## src/rtl/multiplier_pkg.sv

```systemverilog
// Shared constants and types for the iterative shift-add multiplier.
package multiplier_pkg;

  localparam int MUL_WIDTH = 32;
  localparam int MUL_CNT_W = $clog2(MUL_WIDTH + 1);

  typedef enum logic {
    IDLE = 1'b0,
    BUSY = 1'b1
  } mul_state_t;

endpackage

```

## src/rtl/multiplier_datapath.sv

```systemverilog
// Shift registers and accumulator for the shift-add multiplier.
// The multiplier-zero output exists only when MULTIPLIER_EARLY_TERM_EN is defined.
module multiplier_datapath
  import multiplier_pkg::*;
#(
  parameter int WIDTH = MUL_WIDTH
) (
  input  logic                 clk,
  input  logic                 rst_n,
  input  logic                 i_load,
  input  logic                 i_step,
  input  logic [WIDTH-1:0]     i_op1,
  input  logic [WIDTH-1:0]     i_op2,
  output logic [2*WIDTH-1:0]   o_product
`ifdef MULTIPLIER_EARLY_TERM_EN
  ,
  output logic                 o_mplr_zero
`endif
);

  logic [2*WIDTH-1:0] r_mcand;
  logic [WIDTH-1:0]   r_mplr;
  logic [2*WIDTH-1:0] r_acc;
  logic [2*WIDTH-1:0] w_acc_next;

  // Sum including the current step, so completion can capture it on the same edge.
  assign w_acc_next = r_acc + (r_mplr[0] ? r_mcand : '0);
  assign o_product  = w_acc_next;

`ifdef MULTIPLIER_EARLY_TERM_EN
  assign o_mplr_zero = ((r_mplr >> 1) == '0);
`endif

  always_ff @(posedge clk or negedge rst_n) begin
    if (!rst_n) begin
      r_mcand <= '0;
      r_mplr  <= '0;
      r_acc   <= '0;
    end else if (i_load) begin
      r_mcand <= {{WIDTH{1'b0}}, i_op1};
      r_mplr  <= i_op2;
      r_acc   <= '0;
    end else if (i_step) begin
      r_acc   <= w_acc_next;
      r_mcand <= r_mcand << 1;
      r_mplr  <= r_mplr >> 1;
    end
  end

endmodule

```

## src/rtl/multiplier.sv

```systemverilog
// Iterative unsigned multiplier: one multiplier bit per clock, start/valid handshake.
// Define MULTIPLIER_EARLY_TERM_EN to finish as soon as the remaining multiplier bits are zero.
module multiplier
  import multiplier_pkg::*;
#(
  parameter int WIDTH = MUL_WIDTH
) (
  input  logic                 clk,
  input  logic                 rst_n,
  input  logic                 en,
  input  logic [WIDTH-1:0]     op1,
  input  logic [WIDTH-1:0]     op2,
  output logic [2*WIDTH-1:0]   res,
  output logic                 val,
  output logic                 overflow
);

  localparam int              CNT_W    = $clog2(WIDTH + 1);
  localparam logic [CNT_W-1:0] CNT_LAST = CNT_W'(WIDTH - 1);

  mul_state_t         r_state;
  mul_state_t         w_state_next;
  logic [CNT_W-1:0]   r_cnt;
  logic               w_load;
  logic               w_step;
  logic               w_done;
  logic               w_last;
  logic [2*WIDTH-1:0] w_product;
  logic [2*WIDTH-1:0] r_res;
  logic               r_val;
  logic               r_ovf;

`ifdef MULTIPLIER_EARLY_TERM_EN
  logic w_mplr_zero;
  // The count bound is redundant here but keeps the counter meaningful in both builds.
  assign w_last = w_mplr_zero || (r_cnt == CNT_LAST);
`else
  assign w_last = (r_cnt == CNT_LAST);
`endif

  multiplier_datapath #(
    .WIDTH (WIDTH)
  ) u_datapath (
    .clk         (clk),
    .rst_n       (rst_n),
    .i_load      (w_load),
    .i_step      (w_step),
    .i_op1       (op1),
    .i_op2       (op2),
    .o_product   (w_product)
`ifdef MULTIPLIER_EARLY_TERM_EN
    ,
    .o_mplr_zero (w_mplr_zero)
`endif
  );

  always_comb begin
    w_state_next = r_state;
    w_load       = 1'b0;
    w_step       = 1'b0;
    w_done       = 1'b0;
    case (r_state)
      IDLE: begin
        if (en) begin
          w_load       = 1'b1;
          w_state_next = BUSY;
        end
      end
      BUSY: begin
        w_step = 1'b1;
        if (w_last) begin
          w_done       = 1'b1;
          w_state_next = IDLE;
        end
      end
      default: w_state_next = IDLE;
    endcase
  end

  always_ff @(posedge clk or negedge rst_n) begin
    if (!rst_n) begin
      r_state <= IDLE;
      r_cnt   <= '0;
    end else begin
      r_state <= w_state_next;
      if (w_load) begin
        r_cnt <= '0;
      end else if (w_step) begin
        r_cnt <= r_cnt + CNT_W'(1);
      end
    end
  end

  // Result registers change only on completion; the running sum stays internal.
  always_ff @(posedge clk or negedge rst_n) begin
    if (!rst_n) begin
      r_res <= '0;
      r_ovf <= 1'b0;
      r_val <= 1'b0;
    end else begin
      r_val <= w_done;
      if (w_done) begin
        r_res <= w_product;
        r_ovf <= |w_product[2*WIDTH-1:WIDTH];
      end
    end
  end

  assign res      = r_res;
  assign val      = r_val;
  assign overflow = r_ovf;

endmodule

```

## config.mk

```make
export PLATFORM = ihp-sg13g2
export DESIGN_NAME = multiplier
export DESIGN_NICKNAME = d
export VERILOG_FILES = /design/src/rtl/multiplier_pkg.sv /design/src/rtl/multiplier_datapath.sv /design/src/rtl/multiplier.sv
export SDC_FILE = /design/constraint.sdc
export NUM_CORES = 1
export LEC_CHECK = 0
export ABC_AREA = 1
export ABC_CLOCK_PERIOD_IN_PS = 8600
export BUFFER_PORTS_ARGS = -buffer_cell sg13g2_buf_1
export CAP_MARGIN = 20
export CORE_MARGIN = 20
export CORE_UTILIZATION = 48
export CTS_CLUSTER_SIZE = 7
export DETAILED_ROUTE_END_ITERATION = 12
export PLACE_DENSITY = 0.68
export SLEW_MARGIN = 10
export SYNTH_ARGS = -nofsm -noshare
export SYNTH_HDL_FRONTEND = slang
export SYNTH_SLANG_ARGS = --single-unit
```

## constraint.sdc

```tcl
create_clock -name clk -period 8.6 [get_ports clk]
set_input_delay 2.15 -clock clk [delete_from_list [all_inputs] [get_ports clk]]
set_output_delay 2.15 -clock clk [all_outputs]
set_load 0.01 [all_outputs]
```

## ihp-sg13g2_excerpts/config.mk

```make
# Some lines of ihp-sg13g2/config.mk
# The design's config.mk overrides what is set with ?=.
export DONT_USE_CELLS += \
sg13g2_lgcp_1 \
sg13g2_sighold \
sg13g2_slgcp_1 \
sg13g2_dfrbp_2
export MIN_ROUTING_LAYER    ?= Metal2
export MAX_ROUTING_LAYER    ?= Metal5
```

## ihp-sg13g2_excerpts/tech.lef

```lef
# Some lines of ihp-sg13g2/lef/sg13g2_tech.lef
LAYER Metal1
  TYPE ROUTING ;
  DIRECTION HORIZONTAL ;
  PITCH 0.42 ;
  WIDTH 0.16 ;
END Metal1
LAYER Metal2
  TYPE ROUTING ;
  DIRECTION VERTICAL ;
  PITCH 0.48 ;
  WIDTH 0.20 ;
END Metal2
LAYER Metal3
  TYPE ROUTING ;
  DIRECTION HORIZONTAL ;
  PITCH 0.42 ;
  WIDTH 0.20 ;
END Metal3
LAYER Metal4
  TYPE ROUTING ;
  DIRECTION VERTICAL ;
  PITCH 0.48 ;
  WIDTH 0.20 ;
END Metal4
LAYER Metal5
  TYPE ROUTING ;
  DIRECTION HORIZONTAL ;
  PITCH 0.42 ;
  WIDTH 0.20 ;
END Metal5
# Some lines of ihp-sg13g2/lef/sg13g2_stdcell.lef
SITE CoreSite
  CLASS CORE ;
  SIZE 0.48 BY 3.78 ;
END CoreSite
```

## ihp-sg13g2_excerpts/setRC.tcl

```tcl
# Some lines of ihp-sg13g2/setRC.tcl
# kohm/um and pF/um, for estimates until the routed wires are extracted.
set_layer_rc -layer Metal2 -resistance 2.53519E-03 -capacitance 1.69121E-04
set_layer_rc -layer Metal3 -resistance 1.54329E-03 -capacitance 1.82832E-04
set_layer_rc -layer Metal4 -resistance 6.31424E-04 -capacitance 1.66454E-04
set_layer_rc -layer Metal5 -resistance 6.84051E-04 -capacitance 8.57431E-05
set_wire_rc -signal -resistance 2.07259E-03 -capacitance 1.73072E-04
set_wire_rc -clock -resistance 2.48603E-03 -capacitance 1.44812E-04
```

## ihp-sg13g2_excerpts/cells.lib

```liberty
/* An excerpt, not the whole library; the values are those that the flow read. Cells: for some kinds
   of gate, the type with the most instances after synthesis (run 1). Some cells of the worst setup
   path after layout (run 1) are included. Some of that path's arcs have their delay table, with
   only the index points near the path's slews and loads. Other cells, attributes and tables are
   omitted. */
/* ihp-sg13g2/lib/sg13g2_stdcell_typ_1p20V_25C.lib */
library (sg13g2_stdcell_typ_1p20V_25C) {
  delay_model : table_lookup;
  capacitive_load_unit (1,pf);
  leakage_power_unit : "1pW";
  time_unit : "1ns";
  voltage_unit : "1V";
  input_threshold_pct_fall : 50;
  input_threshold_pct_rise : 50;
  nom_temperature : 25;
  nom_voltage : 1.2;
  output_threshold_pct_fall : 50;
  output_threshold_pct_rise : 50;
  slew_lower_threshold_pct_fall : 20;
  slew_lower_threshold_pct_rise : 20;
  slew_upper_threshold_pct_fall : 80;
  slew_upper_threshold_pct_rise : 80;
  operating_conditions (sg13g2_stdcell_typ_1p20V_25C) {
    process : 1;
    temperature : 25;
    voltage : 1.2;
  }
  lu_table_template (TIMING_DELAY_7x7ds1) {
    variable_1 : input_net_transition;
    variable_2 : total_output_net_capacitance;
  }
  cell (sg13g2_a21oi_1) {
    area : 9.072;
    cell_leakage_power : 114.477;
    pin (Y) {
      direction : "output";
      function : "!((A1*A2)+B1)";
    }
    pin (A1) {
      direction : "input";
      capacitance : 0.00301392;
      rise_capacitance : 0.00298592;
      fall_capacitance : 0.00304192;
    }
    pin (A2) {
      direction : "input";
      capacitance : 0.00304949;
      rise_capacitance : 0.00309582;
      fall_capacitance : 0.00300316;
    }
    pin (B1) {
      direction : "input";
      capacitance : 0.00287829;
      rise_capacitance : 0.0029488;
      fall_capacitance : 0.00280779;
    }
  }
  cell (sg13g2_buf_1) {
    area : 7.2576;
    pin (X) {
      direction : "output";
      function : "A";
      timing () {
        related_pin : "A";
        timing_sense : positive_unate;
        timing_type : combinational;
        cell_rise (TIMING_DELAY_7x7ds1) {
          index_1 ("0.0186, 0.0966");
          index_2 ("0.0234, 0.039");
          values ( \
            "0.115315, 0.158891", \
            "0.149228, 0.192875" \
          );
        }
      }
    }
    pin (A) {
      direction : "input";
      capacitance : 0.00226339;
      rise_capacitance : 0.00229273;
      fall_capacitance : 0.00223405;
    }
  }
  cell (sg13g2_dfrbpq_1) {
    area : 48.9888;
    cell_leakage_power : 510.516;
    pin (Q) {
      direction : "output";
      function : "IQ";
      timing () {
        related_pin : "CLK";
        timing_sense : non_unate;
        timing_type : rising_edge;
        cell_rise (TIMING_DELAY_7x7ds1) {
          index_1 ("0.0186, 0.0966, 0.174");
          index_2 ("0.001, 0.0234");
          values ( \
            "0.156312, 0.221556", \
            "0.193883, 0.259702", \
            "0.219552, 0.28525" \
          );
        }
      }
    }
    pin (CLK) {
      direction : "input";
      capacitance : 0.00276968;
      rise_capacitance : 0.00296935;
      fall_capacitance : 0.00253673;
    }
    pin (D) {
      direction : "input";
      capacitance : 0.00141962;
      rise_capacitance : 0.00140953;
      fall_capacitance : 0.00142972;
    }
    pin (RESET_B) {
      direction : "input";
      capacitance : 0.00508666;
      rise_capacitance : 0.00509659;
      fall_capacitance : 0.00507838;
    }
    ff (IQ,IQN) {
      clear : "RESET_B'";
      clocked_on : "CLK";
      next_state : "D";
    }
  }
  cell (sg13g2_inv_1) {
    area : 5.4432;
    cell_leakage_power : 63.0032;
    pin (Y) {
      direction : "output";
      function : "!(A)";
    }
    pin (A) {
      direction : "input";
      capacitance : 0.00286745;
      rise_capacitance : 0.0029192;
      fall_capacitance : 0.00281571;
    }
  }
  cell (sg13g2_nand2_1) {
    area : 7.2576;
    cell_leakage_power : 81.2456;
    pin (Y) {
      direction : "output";
      function : "!(A*B)";
    }
    pin (A) {
      direction : "input";
      capacitance : 0.00288593;
      rise_capacitance : 0.00292764;
      fall_capacitance : 0.00284422;
    }
    pin (B) {
      direction : "input";
      capacitance : 0.00297812;
      rise_capacitance : 0.00309603;
      fall_capacitance : 0.0028602;
    }
  }
  cell (sg13g2_nand3_1) {
    area : 9.072;
    pin (Y) {
      direction : "output";
      function : "!(A*B*C)";
      timing () {
        related_pin : "C";
        timing_sense : negative_unate;
        timing_type : combinational;
        cell_fall (TIMING_DELAY_7x7ds1) {
          index_1 ("0.0186, 0.0966, 0.174");
          index_2 ("0.001, 0.0234, 0.039");
          values ( \
            "0.0571511, 0.192513, 0.285443", \
            "0.0828929, 0.223763, 0.317191", \
            "0.099889, 0.250183, 0.344842" \
          );
        }
      }
    }
    pin (A) {
      direction : "input";
      capacitance : 0.00287977;
      rise_capacitance : 0.00291574;
      fall_capacitance : 0.0028438;
    }
    pin (B) {
      direction : "input";
      capacitance : 0.00300949;
      rise_capacitance : 0.00311491;
      fall_capacitance : 0.00290407;
    }
    pin (C) {
      direction : "input";
      capacitance : 0.00297917;
      rise_capacitance : 0.00310025;
      fall_capacitance : 0.00285809;
    }
  }
  cell (sg13g2_nor2_1) {
    area : 7.2576;
    cell_leakage_power : 82.9235;
    pin (Y) {
      direction : "output";
      function : "!(A+B)";
    }
    pin (A) {
      direction : "input";
      capacitance : 0.00304068;
      rise_capacitance : 0.00301218;
      fall_capacitance : 0.00306918;
    }
    pin (B) {
      direction : "input";
      capacitance : 0.00291906;
      rise_capacitance : 0.00299277;
      fall_capacitance : 0.00284534;
    }
  }
  cell (sg13g2_nor3_2) {
    area : 16.3296;
    pin (Y) {
      direction : "output";
      function : "!(A+B+C)";
      timing () {
        related_pin : "C";
        timing_sense : negative_unate;
        timing_type : combinational;
        cell_rise (TIMING_DELAY_7x7ds1) {
          index_1 ("0.0966, 0.174");
          index_2 ("0.001, 0.0468, 0.078");
          values ( \
            "0.0695274, 0.282839, 0.420789", \
            "0.0837911, 0.313448, 0.451341" \
          );
        }
      }
    }
    pin (A) {
      direction : "input";
      capacitance : 0.00575969;
      rise_capacitance : 0.00569391;
      fall_capacitance : 0.00582547;
    }
    pin (B) {
      direction : "input";
      capacitance : 0.0057518;
      rise_capacitance : 0.00575015;
      fall_capacitance : 0.00575344;
    }
    pin (C) {
      direction : "input";
      capacitance : 0.00557185;
      rise_capacitance : 0.00574315;
      fall_capacitance : 0.00540054;
    }
  }
  cell (sg13g2_o21ai_1) {
    area : 9.072;
    pin (Y) {
      direction : "output";
      function : "!((A1+A2)*B1)";
      timing () {
        related_pin : "A1";
        timing_sense : negative_unate;
        timing_type : combinational;
        cell_rise (TIMING_DELAY_7x7ds1) {
          index_1 ("0.0966, 0.174, 0.3294");
          index_2 ("0.001, 0.0234");
          values ( \
            "0.0953483, 0.256032", \
            "0.113884, 0.283765", \
            "0.14018, 0.334521" \
          );
        }
      }
    }
    pin (A1) {
      direction : "input";
      capacitance : 0.00337155;
      rise_capacitance : 0.00346418;
      fall_capacitance : 0.00327892;
    }
    pin (A2) {
      direction : "input";
      capacitance : 0.0033406;
      rise_capacitance : 0.00352754;
      fall_capacitance : 0.00315366;
    }
    pin (B1) {
      direction : "input";
      capacitance : 0.00320963;
      rise_capacitance : 0.00329962;
      fall_capacitance : 0.00311964;
    }
  }
  cell (sg13g2_xnor2_1) {
    area : 14.5152;
    pin (Y) {
      direction : "output";
      function : "!(A^B)";
      timing () {
        related_pin : "B";
        timing_sense : non_unate;
        timing_type : combinational;
        cell_rise (TIMING_DELAY_7x7ds1) {
          index_1 ("0.0186, 0.0966");
          index_2 ("0.001, 0.0234, 0.039");
          values ( \
            "0.04714, 0.18021, 0.270233", \
            "0.0754391, 0.216223, 0.306536" \
          );
        }
      }
    }
    pin (A) {
      direction : "input";
      capacitance : 0.00562179;
      rise_capacitance : 0.00565498;
      fall_capacitance : 0.0055886;
    }
    pin (B) {
      direction : "input";
      capacitance : 0.00508831;
      rise_capacitance : 0.00510961;
      fall_capacitance : 0.00506701;
    }
  }
}
```

## Use of the excerpt's cells after synthesis (run 1)

Cells by type:

| cell type | number | total area (um^2) |
|---|---|---|
| nand2_1 | 358 | 2598.2 |
| dfrbpq_1 | 233 | 11414.4 |
| inv_1 | 208 | 1132.2 |
| a21oi_1 | 174 | 1578.5 |
| nor2_1 | 167 | 1212.0 |
| o21ai_1 | 122 | 1106.8 |
| nand3_1 | 94 | 852.8 |
| buf_1 | 64 | 464.5 |
| xnor2_1 | 45 | 653.2 |
| nor3_2 | 1 | 16.3 |
| other types (14) | 217 | 2369.6 |
| all cells | 1683 | 23398.5 |

## Slew, load and delay along the final worst setup path (run 1)

With extracted wires. A load is pins plus wire; the timer also models wire resistance, so a delay can differ from the table's value at that load.

| start of the path | value |
|---|---|
| kind | register to register |
| launch clock arrival | 0.2978 ns |

Arc by arc:

| cell type | arc | edges | input wire delay (ns) | slew at the input (ns) | fanout | output load (pF) | cell delay (ns) |
|---|---|---|---|---|---|---|---|
| dfrbpq_1 | CLK -> Q | rise -> rise | 0.0000 | 0.0236 | 6 | 0.0220 | 0.2197 |
| buf_1 | A -> X | rise -> rise | 0.0003 | 0.0963 | 8 | 0.0371 | 0.1868 |
| nand3_1 | B -> Y | rise -> fall | 0.0007 | 0.1567 | 3 | 0.0143 | 0.1846 |
| o21ai_1 | A1 -> Y | fall -> rise | 0.0002 | 0.1488 | 3 | 0.0194 | 0.2449 |
| nand2_2 | A -> Y | rise -> fall | 0.0002 | 0.2240 | 1 | 0.0062 | 0.0836 |
| nand2_2 | A -> Y | fall -> rise | 0.0000 | 0.0619 | 2 | 0.0125 | 0.0507 |
| nand2_2 | A -> Y | rise -> fall | 0.0001 | 0.0442 | 2 | 0.0115 | 0.0593 |
| nand2_2 | A -> Y | fall -> rise | 0.0001 | 0.0585 | 3 | 0.0149 | 0.0537 |
| nand3_1 | A -> Y | rise -> fall | 0.0002 | 0.0501 | 1 | 0.0068 | 0.0909 |
| nand2_2 | A -> Y | fall -> rise | 0.0000 | 0.0833 | 2 | 0.0149 | 0.0618 |
| nand2_2 | A -> Y | rise -> fall | 0.0002 | 0.0498 | 1 | 0.0081 | 0.0529 |
| nand2_2 | A -> Y | fall -> rise | 0.0001 | 0.0522 | 2 | 0.0080 | 0.0401 |
| (+18 left out) | n/a | n/a | n/a | n/a | n/a | n/a | n/a |
| xnor2_1 | B -> Y | rise -> rise | 0.0001 | 0.0425 | 3 | 0.0163 | 0.1480 |
| nand3_1 | B -> Y | rise -> fall | 0.0001 | 0.1634 | 1 | 0.0078 | 0.1415 |
| nor3_1 | B -> Y | fall -> rise | 0.0001 | 0.0997 | 1 | 0.0043 | 0.1267 |
| nand2_1 | A -> Y | rise -> fall | 0.0000 | 0.0987 | 1 | 0.0059 | 0.0782 |
| nor2_1 | B -> Y | fall -> rise | 0.0001 | 0.0573 | 1 | 0.0104 | 0.1051 |
| nand3_1 | A -> Y | rise -> fall | 0.0002 | 0.1054 | 1 | 0.0047 | 0.0960 |
| nor2_1 | B -> Y | fall -> rise | 0.0000 | 0.0750 | 1 | 0.0034 | 0.0668 |
| nand2_1 | A -> Y | rise -> fall | 0.0000 | 0.0559 | 1 | 0.0200 | 0.1281 |
| nor2_1 | B -> Y | fall -> rise | 0.0006 | 0.1265 | 1 | 0.0041 | 0.0840 |
| nand3_1 | C -> Y | rise -> fall | 0.0000 | 0.0696 | 1 | 0.0089 | 0.1231 |
| nor3_2 | C -> Y | fall -> rise | 0.0001 | 0.1047 | 1 | 0.0052 | 0.0909 |
| nor2b_1 | A -> Y | rise -> fall | 0.0000 | 0.0812 | 1 | 0.0030 | 0.0454 |

| at the end point | value |
|---|---|
| data arrival time | 3.8936 ns |
| data required time | 8.7843 ns |
| setup slack | 4.8907 ns |

==> results of run 1 <==
-- cells in the final DEF (no fill, tap or decap), types with 9 or more instances in the layout --
master,n
o21ai_1,122
and2_1,21
xor2_1,12
inv_1,208
nand2_2,70
dfrbpq_1,233
a21oi_1,174
buf_8,9
nor2_1,167
buf_16,41
buf_1,265
nand2b_1,18
xnor2_1,45
nand3_1,94
mux2_1,11
nand2_1,358
nor3_1,50
nor2b_1,15
-- logic make-up (layout without fill, tap and decap cells) --
| family | count (synthesis) | after routing | share of synthesized area |
|---|---|---|---|
| AOI/OAI and AO/OA | 304 | 304 | 0.120 |
| and+or+nand+nor | 802 | 802 | 0.277 |
| DFF | 233 | 233 | 0.488 |
| xor gates and xnor gates | 57 | 57 | 0.0354 |
| buffers and inverters | 276 | 523 | 0.0713 |
| muxes | 11 | 11 | 0.00853 |
-- metal layers --
layer	routed length, um	global-route usage	vias up
Metal1	-	-	6036
Metal2	23900	0.214	5135
Metal3	21500	0.149	167
Metal4	900	0.000695	2
Metal5	23	0	-
-- report_power, final --
group          internal, W  switching [W]
Combinational     0.000487       0.000888
Sequential         0.00216       0.000190
Clock             0.000766       0.000351
Total              0.00341        0.00143
-- area by class of cell --
class,instances,area [sq um],area share
clock buffers,50,2070,0.0771
repair buffers,265,1920,0.0716
multi-input cells,1174,10300,0.384
flip-flops and latches,233,11400,0.425
inverters,208,1130,0.0422
-- per-stage QoR --
| step | cells | hold slack [ps] | total power, W | area [sq um] | utilization |
|---|---|---|---|---|---|
| 5_1_grt | 1930 | 305 | 0.00513 | 26900 | 0.566 |
| 4_1_cts | 1930 | 286 | 0.00487 | 26900 | 0.566 |
| 3_3_place_gp | 1880 | 275 | 0.00370 | 24800 | 0.522 |
| 3_5_place_dp | 1880 | 279 | 0.00374 | 24800 | 0.522 |
| 6_report | 1930 | 284 | 0.00485 | 26900 | 0.566 |
| 2_1_floorplan | 1683 | 266 | 0.00328 | 23400 | - |
-- worst max-delay path by stage --
| stage | startpoint | endpoint | slack (ps) | cells after the start |
|---|---|---|---|---|
| 2_1_floorplan | u_datapath.r_mplr[0] | overflow | 5720 | 43 |
| 3_3_place_gp | rst_n | res[22] | 4820 | 7 |
| 3_5_place_dp | rst_n | res[20] | 4750 | 7 |
| 4_1_cts | u_datapath.r_mplr[0] | overflow | 4890 | 41 |
| 5_1_grt | u_datapath.r_mplr[0] | overflow | 4510 | 41 |
| 6_report | u_datapath.r_mplr[0] | overflow | 4890 | 41 |
-- worst register-to-register path, delay by kind of cell (launching register included) --
kind	cells	stage delay, ps
DFF	1	220
AOI/OAI and AO/OA	1	250
xor gates and xnor gates	1	150
buffers and inverters	1	190
and+or+nand+nor	38	2800
-- registers in the layout, indices dropped and copies added (netlist names) --
register,cells
overflow,1
r_cnt,6
r_state,1
res,64
u_datapath.r_acc,64
u_datapath.r_mcand,64
u_datapath.r_mplr,32
val,1
==> reports/results.ini, run 1 <==
[setup_path]
endpoint_kind = register
r2r_cells = 41
crit_buf_inv = 1
crit_top_cell = nand2_2
critical_path.max_stage_delay_ps = 240
critPathSlowestCell = o21ai_1
r2r_slack_ps = 4890
reg2reg_to = overflow
timing_worst_setup_path_type = register to register
crit_arrival_ps = 3890
timing.rr.start = u_datapath.r_mplr[0]
worstPathRequired_ps = 8780
cp-start-kind = register
crit_fanout = 8
cp_top_family = simple AND/OR/NAND/NOR gates

[sta]
finalHoldViolCount = 0
rsz0062_at_grt = no
drv_fanout = 0
finalCriticalPeriod_ps = 3710
fin_setup_tns_ps = 0
worst_pin_slew_ps = 385
finalClockSkew_ps = 10.9
max_freq_mhz = 270
finalCritPeriodShare = 0.431
relSlewSlack = 0.846
setup_viol = 0
setup_ws_ps = 4890
finalMaxSlewViolations = 0

[drt]
via_count = 11300
drtIter0Drc = 484
via_per_inst = 5.88
wirelength_um = 46300
dr.pass1.iters = 5
ant_nets = 0
wl_per_cell_um = 24.0
post-route-drc-count = 0

[clocking]
clk_pin_slew_ps = 20
cts_resized = 0
postCtsSetupRepairBufs = 0
htree_levels = 3
hold_buffers = 0
clock_path_buffers = 3
cts_buffers = 43
clock-sinks = 233
cts-root-buf = buf_8
cts_tree = done
clock_latency_ps = 310

[placed_design]
place_ws_ps = 4750
place_congestion = 0.532
portBuffers = 132
place_hpwl_um = 36700

[final_layout]
fillers = 2657
area_delta_synth_final_pct = 14.8
diodes = 0
nNetsFinal = 1992
drive_gt1_frac = 0.0632

[global_routing]
grt_pass1_vias = 11600
grt_usage = 0.0893
grt_first_pass_wirelength_um = 74100
grt_max_degree = 9
grt_overflow_total = 0
grt_antenna_before_repair = 0

[synth]
synth_most_common_cell = nand2_1
synth_top_area_share = 0.488
ys_seq_elements = 233
synth_warnings = 1
synth_cells = 1683
yosysSeqAreaShare = 0.488
yosys-top-cells-area = dfrbpq_1 49%, nand2_1 11%, a21oi_1 6.7%, nor2_1 5.2%, inv_1 4.8%
synth_top_area_cell = dfrbpq_1
syn_nets = 1750
synth_top_cells_by_count = 358 x nand2_1, 233 x dfrbpq_1, 208 x inv_1, 174 x a21oi_1, 167 x nor2_1
synth_area_per_cell_sq_um = 13.9
ys.flop_type = dfrbpq_1
synth_cell_types = 24
syn_area_sq_um = 23400

[min_path]
hold_end = r_cnt[0]
hp-start = r_cnt[0]
hp-class = register to register
hold_depth = 1

[job]
cap_viol_max_count = 0

[floorplan]
die_w_um = 261
io_pins = 133
fp.dieArea_sq_um = 68000
coreArea_sq_um = 47500
well_tap_count = 0
start_util = 0.493
dieHeight_um = 261
rows = 57

[power_and_ir_drop]
ir_worst_vdd_v = 0.00593
power-per-cell-area_nw_per_um2 = 180
power.leakage_nw = 1430

[outcome]
status = completed

No activity file was read; power rests on OpenSTA's default activity.
==> run 2, diff against run 1 <==
Settings changed: ABC_CLOCK_PERIOD_IN_PS 8600 to 3200, PLACE_DENSITY 0.68 to 0.71.
Clock period 8.6 ns to 3.2 ns, I/O delays scaled along.
==> reports/results.ini, run 2 (same netlist as run 1, synthesis figures left out) <==
[clocking]
cts-root-buf = buf_8
clock-sinks = 233  ; unchanged
cts_buffers = 43  ; unchanged
hold_buffers = 0  ; unchanged
clock_latency_ps = 310  ; about the same
clk_pin_slew_ps = 20  ; about the same
clock_path_buffers = 3  ; unchanged
htree_levels = 3  ; unchanged
cts_tree = done

[drt]
post-route-drc-count = 0  ; unchanged
wirelength_um = 47400  ; +2.3%
via_per_inst = 5.72  ; -2.7%
ant_nets = 0  ; unchanged
via_count = 11700  ; +2.9%
wl_per_cell_um = 23.2  ; -3.2%
dr.pass1.iters = 4  ; -1
drtIter0Drc = 502  ; +3.7%

[sta]
finalCritPeriodShare = 1.08  ; +0.651
fin_setup_tns_ps = -964  ; -964 ps
relSlewSlack = 0.845  ; -0.00121
max_freq_mhz = 289  ; +7.1%
finalClockSkew_ps = 14.7  ; +3.80 ps
finalCriticalPeriod_ps = 3460  ; -246 ps
drv_fanout = 0  ; unchanged
finalHoldViolCount = 0  ; unchanged
rsz0062_at_grt = yes
setup_viol = 5  ; +5
setup_ws_ps = -263  ; -5150 ps
finalMaxSlewViolations = 0  ; unchanged
worst_pin_slew_ps = 388  ; +3.02 ps

[placed_design]
detailed_place.area_sq_um = 25200  ; +1.5%
dp.cells = 1929  ; +2.6%
place_congestion = 0.521  ; -2.2%
portBuffers = 132  ; unchanged
place_hpwl_um = 36500  ; -0.39%

[setup_path]
crit_arrival_ps = 3630  ; -260 ps
timing_worst_setup_path_type = register to register
cp-start-kind = register
endpoint_kind = register
critPathSlowestCell = dfrbpq_2
crit_fanout = 6  ; -2
critical_path.max_stage_delay_ps = 230  ; about the same
crit_top_cell = buf_1
worstPathRequired_ps = 3370  ; -5410 ps

[floorplan]
dieHeight_um = 261  ; unchanged
well_tap_count = 0  ; unchanged
fp.dieArea_sq_um = 68000  ; unchanged
io_pins = 133  ; unchanged
rows = 57  ; unchanged
start_util = 0.493  ; unchanged
coreArea_sq_um = 47500  ; unchanged
die_w_um = 261  ; unchanged

[global_routing]
grt_antenna_before_repair = 0  ; unchanged
grt_overflow_total = 0  ; unchanged
grt_max_degree = 9  ; unchanged
grt_pass1_vias = 11700  ; +1.4%
grt_first_pass_wirelength_um = 73000  ; -1.6%
grt_usage = 0.0878  ; -0.00148

[final_layout]
stdcell_count = 2041  ; +5.8%
final_common_cell = buf_1
ff_latch_area_sq_um = 11400  ; about the same
stdcell_area_sq_um = 27800  ; +3.6%
area_delta_synth_final_pct = 18.9
layout_common_cells = 359 x buf_1, 345 x nand2_1, 232 x dfrbpq_1, 207 x inv_1, 170 x a21oi_1
nNetsFinal = 2103  ; +5.6%
multi_input_area_sq_um = 10400  ; +0.95%
fillers = 2568  ; -3.3%
final_core_util = 0.586  ; +0.0202
drive_gt1_frac = 0.0799  ; +0.0167
diodes = 0  ; unchanged

[power_and_ir_drop]
power-per-cell-area_nw_per_um2 = 478  ; +170%
ir_worst_vdd_v = 0.00849  ; +43%
power.total_w = 0.0133  ; +170%
power.leakage_nw = 1390  ; -2.7%

[min_path]
hp-class = register to register

[job]
cap_viol_max_count = 0  ; unchanged

[outcome]
violations = setup timing
status = finished with violations

-- run 2: per-stage QoR --
step / worst slack, ps / hold slack, ps
global placement: 51.4 / 276
CTS: 19.5 / 290
floorplan: 317 / 266
detailed placement: -89.9 / 282
global route: -531 / 301
finish: -263 / 291
-- run 2: final cells by class --
cell class | count | share of cell area
timing repair buffer | 376 | 0.0999
multi-input combinational | 1174 | 0.374
sequential | 233 | 0.410
clock buffer | 50 | 0.0745
inverter | 208 | 0.0408
-- run 2: path summary, 6_finish.rpt --
check	from	to	slack, ps	cells after the start
worst max-delay path	u_datapath.r_mplr[0]	u_datapath.r_acc[3]	-260	38
worst min-delay path	u_datapath.r_acc[24]	u_datapath.r_acc[24]	290	2
worst max register to register	u_datapath.r_mplr[0]	u_datapath.r_acc[3]	-260	38
worst min register to register	u_datapath.r_acc[24]	u_datapath.r_acc[24]	290	2
max in group asynchronous	rst_n	r_cnt[0]	1570	5
min in group asynchronous	rst_n	u_datapath.r_mcand[8]	920	2
-- run 2: layer usage --
layer / track usage / wire length [um]
Metal5: 0 / 0
Metal4: 0 / 1290
Metal3: 0.152 / 22300
Metal2: 0.204 / 23800
-- run 2: timing repair --
action | CTS | global route
setup buffers | 0 | 64
pin swaps | 0 | 26
setup endpoints to repair | 1 | 19
gates resized for setup | 4 | 30
-- run 2: worst max-delay path: cells and delay by family (launching register included) --
family | cells | cell delay (ps)
xor+xnor | 1 | 160
compound gates | 3 | 350
flops | 1 | 230
buf+inv | 33 | 2430
simple gates | 1 | 150
-- run 2: power breakdown --
group	switching (W)	internal, W
registers	0.000527	0.00581
logic	0.00248	0.00149
clock network	0.000934	0.00206
==> run 3, diff against run 2 <==
Settings changed: SKIP_CTS_REPAIR_TIMING set to 1.
==> reports/results.ini, run 3 (same netlist as run 1, synthesis figures left out) <==
[outcome]
status = finished with violations
violations = setup timing

[floorplan]
start_util = 0.493  ; unchanged
die_w_um = 261  ; unchanged
rows = 57  ; unchanged
dieHeight_um = 261  ; unchanged
io_pins = 133  ; unchanged
well_tap_count = 0  ; unchanged
fp.dieArea_sq_um = 68000  ; unchanged
coreArea_sq_um = 47500  ; unchanged

[final_layout]
ff_latch_area_sq_um = 11400  ; unchanged
final_core_util = 0.586  ; unchanged
stdcell_area_sq_um = 27800  ; unchanged
final_common_cell = buf_1
nNetsFinal = 2103  ; unchanged
fillers = 2570  ; +0.078%
area_delta_synth_final_pct = 18.9  ; unchanged
multi_input_area_sq_um = 10400  ; unchanged
layout_common_cells = 359 x buf_1, 345 x nand2_1, 232 x dfrbpq_1, 207 x inv_1, 170 x a21oi_1
drive_gt1_frac = 0.0799  ; unchanged
diodes = 0  ; unchanged

[sta]
hold_ws_ps = 291  ; unchanged
worst_pin_slew_ps = 396  ; +8.15 ps
finalCriticalPeriod_ps = 3460  ; -1.57 ps
finalClockSkew_ps = 14.9  ; +0.199 ps
finalMaxSlewViolations = 0  ; unchanged
relSlewSlack = 0.842  ; -0.00325
finalCritPeriodShare = 1.08  ; about the same
setup_ws_ps = -262  ; +1.57 ps
rsz0062_at_grt = yes
drv_fanout = 0  ; unchanged
fin_setup_tns_ps = -964  ; -0.0220 ps
max_freq_mhz = 289  ; about the same
setup_viol = 5  ; unchanged
finalHoldViolCount = 0  ; unchanged

[drt]
drtIter0Drc = 501  ; -0.20%
wl_per_cell_um = 23.2  ; about the same
post-route-drc-count = 0  ; unchanged
dr.pass1.iters = 5  ; +1
via_count = 11700  ; +0.45%
wl_metal3_um = 22300  ; about the same
wl_metal4_um = 1320  ; +1.9%
drt-metal2-wl_um = 23800  ; about the same
highest_layer = Metal4
wirelength_um = 47400  ; about the same
via_per_inst = 5.74  ; +0.45%
ant_nets = 0  ; unchanged

[setup_path]
critical_path.max_stage_delay_ps = 230  ; about the same
endpoint_kind = register
cp_top_family = buffers and inverters
crit_top_cell = buf_1
worstPathRequired_ps = 3370  ; about the same
timing_worst_setup_path_type = register to register
cp_num_cells = 38  ; unchanged
r2r_cells = 38  ; unchanged
timing.rr.start = u_datapath.r_mplr[0]
worstSetupEndpoint = u_datapath.r_acc[3]
crit_fanout = 6  ; unchanged
reg2reg_to = u_datapath.r_acc[3]
critPathSlowestCell = dfrbpq_2
crit_arrival_ps = 3630  ; about the same
r2r_slack_ps = -260  ; about the same
crit_buf_inv = 33  ; unchanged
cp-start-kind = register
startpoint = u_datapath.r_mplr[0]

[clocking]
clk_pin_slew_ps = 20  ; about the same
cts-root-buf = buf_8
clock-sinks = 233  ; unchanged
cts_buffers = 43  ; unchanged
clock_latency_ps = 310  ; about the same
clock_path_buffers = 3  ; unchanged
cts_tree = done
htree_levels = 3  ; unchanged

[placed_design]
place_hpwl_um = 36500  ; unchanged
portBuffers = 132  ; unchanged
place_congestion = 0.521  ; unchanged
detailed_place.area_sq_um = 25200  ; unchanged

[global_routing]
grt_max_degree = 9  ; unchanged
grt_antenna_before_repair = 0  ; unchanged
grt_pass1_vias = 11700  ; -0.068%
grt_overflow_total = 0  ; unchanged
grt_usage = 0.0877  ; about the same
grt_first_pass_wirelength_um = 72900  ; about the same

[power_and_ir_drop]
power-per-cell-area_nw_per_um2 = 478  ; about the same
power.leakage_nw = 1390  ; about the same
ir_worst_vdd_v = 0.00842  ; -0.81%

[job]
cap_viol_max_count = 0  ; unchanged

[min_path]
hp-class = register to register

run 3: final cells by class:
cell class,count,share of cell area
flip-flops and latches,233,0.410
multi-input cells,1174,0.374
repair buffers,376,0.0999
clock buffers,50,0.0745
inverters,208,0.0408
run 3: per-layer routing:
metal,vias up,global-route usage
Metal5,-,0
Metal4,0,0
Metal3,212,0.152
Metal2,5267,0.204
Metal1,6246,-
run 3: worst min-delay path by stage:
stage | startpoint | endpoint | depth (start not counted)
after floorplan | r_cnt[0] | r_cnt[0] | 1
after global placement | r_cnt[4] | r_cnt[4] | 2
after detailed placement | u_datapath.r_acc[4] | u_datapath.r_acc[4] | 2
after CTS | u_datapath.r_acc[4] | u_datapath.r_acc[4] | 2
after global routing | u_datapath.r_acc[4] | u_datapath.r_acc[4] | 2
final | u_datapath.r_acc[24] | u_datapath.r_acc[24] | 2
run 3: power breakdown:
part / switching [W] / internal [W]
registers: 0.000528 / 0.00581
logic: 0.00248 / 0.00149
clock network: 0.000932 / 0.00206
run 3: stage by stage:
| step | setup slack (ps) | cells | total power [W] |
|---|---|---|---|
| floorplan | 317 | 1683 | 0.00881 |
| global placement | 51.4 | 1929 | 0.0101 |
| detailed placement | -89.9 | 1929 | 0.0102 |
| CTS | -103 | 1979 | 0.0132 |
| global route | -531 | 2041 | 0.0141 |
| finish | -262 | 2041 | 0.0133 |
run 3: tightest hold or removal path: cells and delay by family (launching register included):
family | cells | cell delay, ps
simple gates | 1 | 40
compound gates | 1 | 40
flops | 1 | 180
